==> src/rtl/m_dispatch_pkg.sv <==
// Shared types for the M-extension dispatch stage.
// Opcode/funct constants, FSM states, FIFO entry.
package m_dispatch_pkg;

    localparam logic [6:0] OPC_OP   = 7'b0110011;
    localparam logic [6:0] FUNCT7_M = 7'b0000001;

    typedef enum logic [2:0] {
        F3_MUL    = 3'b000,
        F3_MULH   = 3'b001,
        F3_MULHSU = 3'b010,
        F3_MULHU  = 3'b011,
        F3_DIV    = 3'b100,
        F3_DIVU   = 3'b101,
        F3_REM    = 3'b110,
        F3_REMU   = 3'b111
    } func3_t;

    typedef enum logic [1:0] {
        IDLE  = 2'd0,
        ISSUE = 2'd1,
        WAIT  = 2'd2,
        WB    = 2'd3
    } state_t;

    typedef struct packed {
        logic [31:0] instruction;
        logic [31:0] rs1;
        logic [31:0] rs2;
    } entry_t;

    function automatic logic is_m_op(input logic [31:0] instr);
        return (instr[6:0] == OPC_OP) && (instr[31:25] == FUNCT7_M);
    endfunction

    // Divide/remainder (funct3[2] set) with a zero divisor.
    function automatic logic is_div0(input entry_t e);
        return e.instruction[14] && (e.rs2 == 32'd0);
    endfunction

endpackage

==> src/rtl/m_dispatch_fifo.sv <==
// Synchronous FIFO for queued M ops.
// Extra pointer wrap bit separates full from empty.
module m_dispatch_fifo
    import m_dispatch_pkg::*;
#(
    parameter int  DEPTH = 4,
    parameter type T     = entry_t
) (
    input  logic clk,
    input  logic resetn,
    input  logic push_i,
    input  T     wdata_i,
    input  logic pop_i,
    output T     rdata_o,
    output logic full_o,
    output logic empty_o
);

    localparam int AW = $clog2(DEPTH);
    localparam logic [AW:0] PTR_ONE = {{AW{1'b0}}, 1'b1};

    T           mem_q [DEPTH];
    logic [AW:0] wptr_q;
    logic [AW:0] rptr_q;
    logic        do_push;
    logic        do_pop;

    assign full_o  = (wptr_q[AW] != rptr_q[AW]) &&
                     (wptr_q[AW-1:0] == rptr_q[AW-1:0]);
    assign empty_o = (wptr_q == rptr_q);
    assign do_push = push_i && !full_o;
    assign do_pop  = pop_i && !empty_o;
    assign rdata_o = mem_q[rptr_q[AW-1:0]];

    // Pointer update; reset drops every stored entry.
    always_ff @(posedge clk or negedge resetn) begin
        if (!resetn) begin
            wptr_q <= '0;
            rptr_q <= '0;
        end else begin
            if (do_push) wptr_q <= wptr_q + PTR_ONE;
            if (do_pop)  rptr_q <= rptr_q + PTR_ONE;
        end
    end

    // Storage write; contents are don't-care while empty.
    always_ff @(posedge clk) begin
        if (do_push) mem_q[wptr_q[AW-1:0]] <= wdata_i;
    end

endmodule

==> src/rtl/m_unit_dispatch.sv <==
// Issue stage in front of riscv_m_unit: FIFO, one-op FSM, watchdog.
// Optional macro M_DISPATCH_DIV0_BYPASS_EN resolves divide-by-zero locally.
module m_unit_dispatch
    import m_dispatch_pkg::*;
#(
    parameter int DEPTH          = 4,
    parameter int TIMEOUT_CYCLES = 64
) (
    input  logic        clk,
    input  logic        resetn,
    input  logic        in_valid,
    output logic        in_ready,
    input  logic [31:0] in_instruction,
    input  logic [31:0] in_rs1,
    input  logic [31:0] in_rs2,
    output logic        m_valid,
    output logic [31:0] m_instruction,
    output logic [31:0] m_rs1,
    output logic [31:0] m_rs2,
    input  logic        m_wr,
    input  logic [31:0] m_rd,
    input  logic        m_busy,
    input  logic        m_ready,
    output logic        wb_valid,
    input  logic        wb_ready,
    output logic [4:0]  wb_rd_addr,
    output logic [31:0] wb_data,
    output logic        wb_err,
    output logic        idle
);

    localparam int TW = $clog2(TIMEOUT_CYCLES);
    localparam logic [TW-1:0] TO_LAST = TW'(TIMEOUT_CYCLES - 1);
    localparam logic [TW-1:0] TO_ONE  = TW'(1);

    state_t        state_q, state_d;
    logic [31:0]   m_instr_q, m_instr_d;
    logic [31:0]   m_rs1_q, m_rs1_d;
    logic [31:0]   m_rs2_q, m_rs2_d;
    logic [4:0]    wb_rd_q, wb_rd_d;
    logic [31:0]   wb_data_q, wb_data_d;
    logic          wb_err_q, wb_err_d;
    logic [TW-1:0] tmo_q, tmo_d;

    entry_t in_entry;
    entry_t head;
    logic   fifo_full;
    logic   fifo_empty;
    logic   fifo_push;
    logic   fifo_pop;

    assign in_entry  = '{instruction: in_instruction, rs1: in_rs1, rs2: in_rs2};
    assign in_ready  = !fifo_full;
    // Non-M ops are handshaken but never stored.
    assign fifo_push = in_valid && !fifo_full && is_m_op(in_instruction);

    m_dispatch_fifo #(
        .DEPTH (DEPTH),
        .T     (entry_t)
    ) u_fifo (
        .clk     (clk),
        .resetn  (resetn),
        .push_i  (fifo_push),
        .wdata_i (in_entry),
        .pop_i   (fifo_pop),
        .rdata_o (head),
        .full_o  (fifo_full),
        .empty_o (fifo_empty)
    );

    // Next-state logic: one op in flight, strictly in order.
    always_comb begin
        state_d   = state_q;
        m_instr_d = m_instr_q;
        m_rs1_d   = m_rs1_q;
        m_rs2_d   = m_rs2_q;
        wb_rd_d   = wb_rd_q;
        wb_data_d = wb_data_q;
        wb_err_d  = wb_err_q;
        tmo_d     = tmo_q;
        fifo_pop  = 1'b0;
        unique case (state_q)
            IDLE: begin
                if (!fifo_empty) begin
`ifdef M_DISPATCH_DIV0_BYPASS_EN
                    if (is_div0(head)) begin
                        fifo_pop  = 1'b1;
                        wb_rd_d   = head.instruction[11:7];
                        wb_data_d = head.instruction[13] ? head.rs1 : 32'hFFFF_FFFF;
                        wb_err_d  = 1'b0;
                        state_d   = WB;
                    end else if (!m_busy) begin
`else
                    if (!m_busy) begin
`endif
                        fifo_pop  = 1'b1;
                        m_instr_d = head.instruction;
                        m_rs1_d   = head.rs1;
                        m_rs2_d   = head.rs2;
                        wb_rd_d   = head.instruction[11:7];
                        tmo_d     = '0;
                        state_d   = ISSUE;
                    end
                end
            end
            ISSUE: state_d = WAIT;
            WAIT: begin
                if (m_ready && m_wr) begin
                    wb_data_d = m_rd;
                    wb_err_d  = 1'b0;
                    state_d   = WB;
                end else if (m_ready) begin
                    state_d = IDLE;
                end else if (tmo_q == TO_LAST) begin
                    wb_data_d = '0;
                    wb_err_d  = 1'b1;
                    state_d   = WB;
                end else begin
                    tmo_d = tmo_q + TO_ONE;
                end
            end
            WB: if (wb_ready) state_d = IDLE;
            default: state_d = IDLE;
        endcase
    end

    // State and datapath registers.
    always_ff @(posedge clk or negedge resetn) begin
        if (!resetn) begin
            state_q   <= IDLE;
            m_instr_q <= '0;
            m_rs1_q   <= '0;
            m_rs2_q   <= '0;
            wb_rd_q   <= '0;
            wb_data_q <= '0;
            wb_err_q  <= 1'b0;
            tmo_q     <= '0;
        end else begin
            state_q   <= state_d;
            m_instr_q <= m_instr_d;
            m_rs1_q   <= m_rs1_d;
            m_rs2_q   <= m_rs2_d;
            wb_rd_q   <= wb_rd_d;
            wb_data_q <= wb_data_d;
            wb_err_q  <= wb_err_d;
            tmo_q     <= tmo_d;
        end
    end

    assign m_valid       = (state_q == ISSUE);
    assign m_instruction = m_instr_q;
    assign m_rs1         = m_rs1_q;
    assign m_rs2         = m_rs2_q;
    assign wb_valid      = (state_q == WB);
    assign wb_rd_addr    = wb_rd_q;
    assign wb_data       = wb_data_q;
    assign wb_err        = wb_err_q;
    assign idle          = fifo_empty && (state_q == IDLE);

endmodule
==> config.mk <==
export PLATFORM = asap7
export DESIGN_NAME = m_unit_dispatch
export DESIGN_NICKNAME = d
export VERILOG_FILES = /design/src/rtl/m_dispatch_pkg.sv /design/src/rtl/m_dispatch_fifo.sv /design/src/rtl/m_unit_dispatch.sv
export SDC_FILE = /design/constraint.sdc
export NUM_CORES = 1
export LEC_CHECK = 0
export ABC_AREA = 1
export BUFFER_PORTS_ARGS = -buffer_cell BUFx2_ASAP7_75t_R
export CAP_MARGIN = 10
export CORE_MARGIN = 3
export CORE_UTILIZATION = 45
export CORNER = BC
export DETAILED_ROUTE_END_ITERATION = 8
export GPL_TIMING_DRIVEN = 0
export PLACE_DENSITY_LB_ADDON = 0.15
export SLEW_MARGIN = 10
export SYNTH_ARGS = -nofsm -noshare
export SYNTH_HDL_FRONTEND = slang
export SYNTH_SLANG_ARGS = --single-unit
==> constraint.sdc <==
# times in ps, capacitances in fF
create_clock -name clk -period 270 [get_ports clk]
set_input_delay 54 -clock clk [delete_from_list [all_inputs] [get_ports clk]]
set_output_delay 54 -clock clk [all_outputs]
set_load 5 [all_outputs]
==> results.sh <==
export IMPL_n_fill_cell=5106
export IMPL_max_freq_ghz=3.796
export IMPL_dr_pass1_iters=4
export IMPL_cts_buffers=29
export IMPL_clk_path_buf_depth=3
export IMPL_cts_tree="built"
export IMPL_holdCritPathClass="input port to register"
export IMPL_synthArstFlopShare=0.2713
export IMPL_dp_hpwl_um=7429
export IMPL_setup_tns_ps=0
export IMPL_powerDensity_nw_per_um2=20770
export IMPL_busiest_layer="M2"
export IMPL_antenna_cells=0
export IMPL_rsz0062_at_grt="true"
export IMPL_drt_m2_wl_um=4309
export IMPL_wl_per_cell_um=2.498
export IMPL_holdPathStages=4
export IMPL_p_leak_nw=294.2
export IMPL_first_iter_violations=486
export IMPL_rr_worst_depth=8
export IMPL_grt_pass1_wl_um=14820
export IMPL_die_w_um=36.59
export IMPL_setup_viol=0
export IMPL_maxSlewViolCount=0
export IMPL_worstPathArrival_ps=209
export IMPL_max_vdd_ir_drop_mv=7.100
export IMPL_syn_area_um2=421.2
export IMPL_htreeDepth=1
export IMPL_vias=27680
export IMPL_worst_path_max_fanout=4
export IMPL_ys_types=30
export IMPL_relSlewSlack=0.5136
export IMPL_tightest_slew_ps=155.6
export IMPL_final_util=0.5134
export IMPL_total_power_w=0.009855
export IMPL_slowest_delay_ps=40
export IMPL_clk_root_buffer_cell="BUFx8"
export IMPL_period_needed_ps=263.4
export IMPL_avgSynthCellArea_um2=0.1320
export IMPL_antenna_left=0
export IMPL_holdWs_ps=6.416
export IMPL_drive_above_1_share=0.2324
export IMPL_die_area_um2=1339
export IMPL_wl_m4_um=744
export IMPL_cp_end_kind="primary output"
export IMPL_nNetsFinal=3852
export IMPL_drc=0
export IMPL_clock_sinks=527
export IMPL_m3WireLength_um=4642
export IMPL_clkSlewWorstSetupHoldPaths_ps=17
export IMPL_synth_seq_area_share=0.3946
export IMPL_port_buffers=190
export IMPL_ios=273
export IMPL_cp_required_ps=216
export IMPL_grtUsagem2=0.2151
export IMPL_rows=112
export IMPL_grt_pass1_vias=24770
export IMPL_fp_dieH_um=36.59
export IMPL_gr_usage_m3=0.1700
export IMPL_fin_ws_ps=6.581
export IMPL_dp_slack_ps=0.1932
export IMPL_period_share=0.9756
export IMPL_gp_congestion=0.5587
export IMPL_grtUsagem4=0.02081
export IMPL_clock_skew_ps=11.00
export IMPL_coreArea_um2=924.3
export IMPL_maxCapViolations=0
export IMPL_worstSetupPathType="register to primary output"
export IMPL_syn2layout_area_growth_pct=12.67
export IMPL_synthCells=3190
export IMPL_start_util=0.4557
export IMPL_grt_remaining_overflow=0
export IMPL_wirelength_um=10040
export IMPL_outcome="finished clean"
export IMPL_ys_warn_count=1
export IMPL_synth_seq_cells=527
export IMPL_drt_vias_per_instance=6.886
export IMPL_grt_max_degree=58
export IMPL_clk_latency_ps=78
export IMPL_track_usage=0.08714
export IMPL_path_cells="BUFx3, XNOR2x1, NAND2x2, NOR2x2, INVx3, BUFx6f"
export IMPL_ys_flop_type="DFFHQNx1"
export IMPL_crit_path_start_kind="register"
export IMPL_critical_path_slowest_cell="DFFASRHQNx1"
export IMPL_final_hold_viol_count=0
-- critical path, delay by kind of cell, from the launching register on --
kind / cells / cell delay [ps]
xor+xnor: 1 / 19
buf+inv: 3 / 40
flops: 1 / 40
simple gates: 2 / 27
-- layout by cell type (no fill, tap or decap), types with 6 or more instances in the layout --
cell / netlist / final
NAND2x1: 549 / 549
NAND3x1: 329 / 329
BUFx3: 66 / 76
AOI21x1: 19 / 19
BUFx16f: 0 / 28
TIEHIx1: 1 / 143
BUFx2: 208 / 548
AND2x2: 123 / 123
AO21x1: 194 / 194
INVx1: 517 / 518
DFFASRHQNx1: 143 / 143
OAI21x1: 468 / 468
BUFx4f: 5 / 6
DFFHQNx1: 384 / 384
BUFx8: 5 / 12
NOR2x1: 22 / 19
AOI22x1: 96 / 96
BUFx6f: 27 / 31
-- sequential cells by signal, indices dropped and copies added (netlist names) --
name	flops
u_fifo.mem_q	384
m_instruction	32
m_rs1	32
m_rs2	32
wb_data	32
tmo_q	6
u_fifo.rptr_q	3
u_fifo.wptr_q	3
state_q	2
wb_err	1
-- kinds of logic after synthesis --
group | count (synthesis) | synth area share
other | 1 | 0.0001039
DFF | 527 | 0.3946
xor gates and xnor gates | 10 | 0.003912
and+or+nand+nor | 1035 | 0.2728
AOI/OAI and AO/OA | 780 | 0.2091
buffers and inverters | 837 | 0.1195
-- report_power, final --
group | leakage [nW] | internal, W | switching, W | total [W]
clock | 11.7 | 0.00119 | 0.00110 | 0.00228
sequential | 77.2 | 0.00328 | 0.000103 | 0.00339
combinational | 205 | 0.00157 | 0.00262 | 0.00419
-- synth_stat cells (5+ instances only) --
master | n | area share
OAI21x1 | 468 | 0.13
INVx1 | 517 | 0.054
NOR2x1 | 22 | 0.0046
XOR2x2 | 5 | 0.0019
DFFHQNx1 | 384 | 0.27
BUFx4f | 5 | 0.0014
BUFx3 | 66 | 0.014
NAND3x1 | 329 | 0.13
NAND2x1 | 549 | 0.11
BUFx6f | 27 | 0.0093
AO21x1 | 194 | 0.040
AOI22x1 | 96 | 0.033
DFFASRHQNx1 | 143 | 0.13
BUFx8 | 5 | 0.0021
AND3x1 | 5 | 0.0010
BUFx2 | 208 | 0.036
AOI21x1 | 19 | 0.0053
AND2x2 | 123 | 0.026
-- layout make-up --
type / instances / area, µm² / share of cell area
timing repair buffer: 354 / 26.55 / 0.05595
sequential: 527 / 166.2 / 0.3502
inverter: 519 / 22.74 / 0.04793
multi-input combinational: 1825 / 204.8 / 0.4315
clock inverter: 11 / 0.9477 / 0.001997
tap: 281 / 8.194 / 0.01727
tie: 143 / 6.255 / 0.01318
buffer: 318 / 27.69 / 0.05835
clock buffer: 42 / 11.18 / 0.02357
-- per-stage QoR --
stage,instance area (µm²),std cells
after global placement,449.4,3803
after CTS,474.1,4017
final,474.5,4020
after floorplan,427.4,3332
after global routing,474.5,4020
after detailed placement,450.1,3805
-- worst paths after layout --
check / slack, ps / end / from
max in group asynchronous: 203 / m_rs2[10]$_DFFE_PN0P_ / resetn
max: 7 / in_ready / u_fifo.wptr_q[0]$_DFFE_PN0P_
max reg2reg: 9 / m_instruction[3]$_DFFE_PN0P_ / u_fifo.rptr_q[0]$_DFFE_PN0P_
min reg2reg: 34 / u_fifo.mem_q[0][94]$_DFFE_PP_ / u_fifo.mem_q[0][94]$_DFFE_PP_
min in group asynchronous: 8 / m_rs2[12]$_DFFE_PN0P_ / resetn
min: 6 / state_q[1]$_DFFE_PN0P_ / m_ready
-- routing by layer --
metal	part of all wire	vias to the layer above
M1	-	10870
M2	0.43	15460
M3	0.46	1124
M4	0.074	231
M5	0.034	0
M6	0	0
M7	0	-
-- timing repair --
item / CTS / global route
gates resized for setup: 6 / 4
pin swaps: 3 / 4
endpoints found under the setup margin: 11 / 50
setup buffers: 6 / 3
hold buffers: 153 / 0
hold endpoints to repair: 382 / 0
No activity file was read; power rests on OpenSTA's default activity.
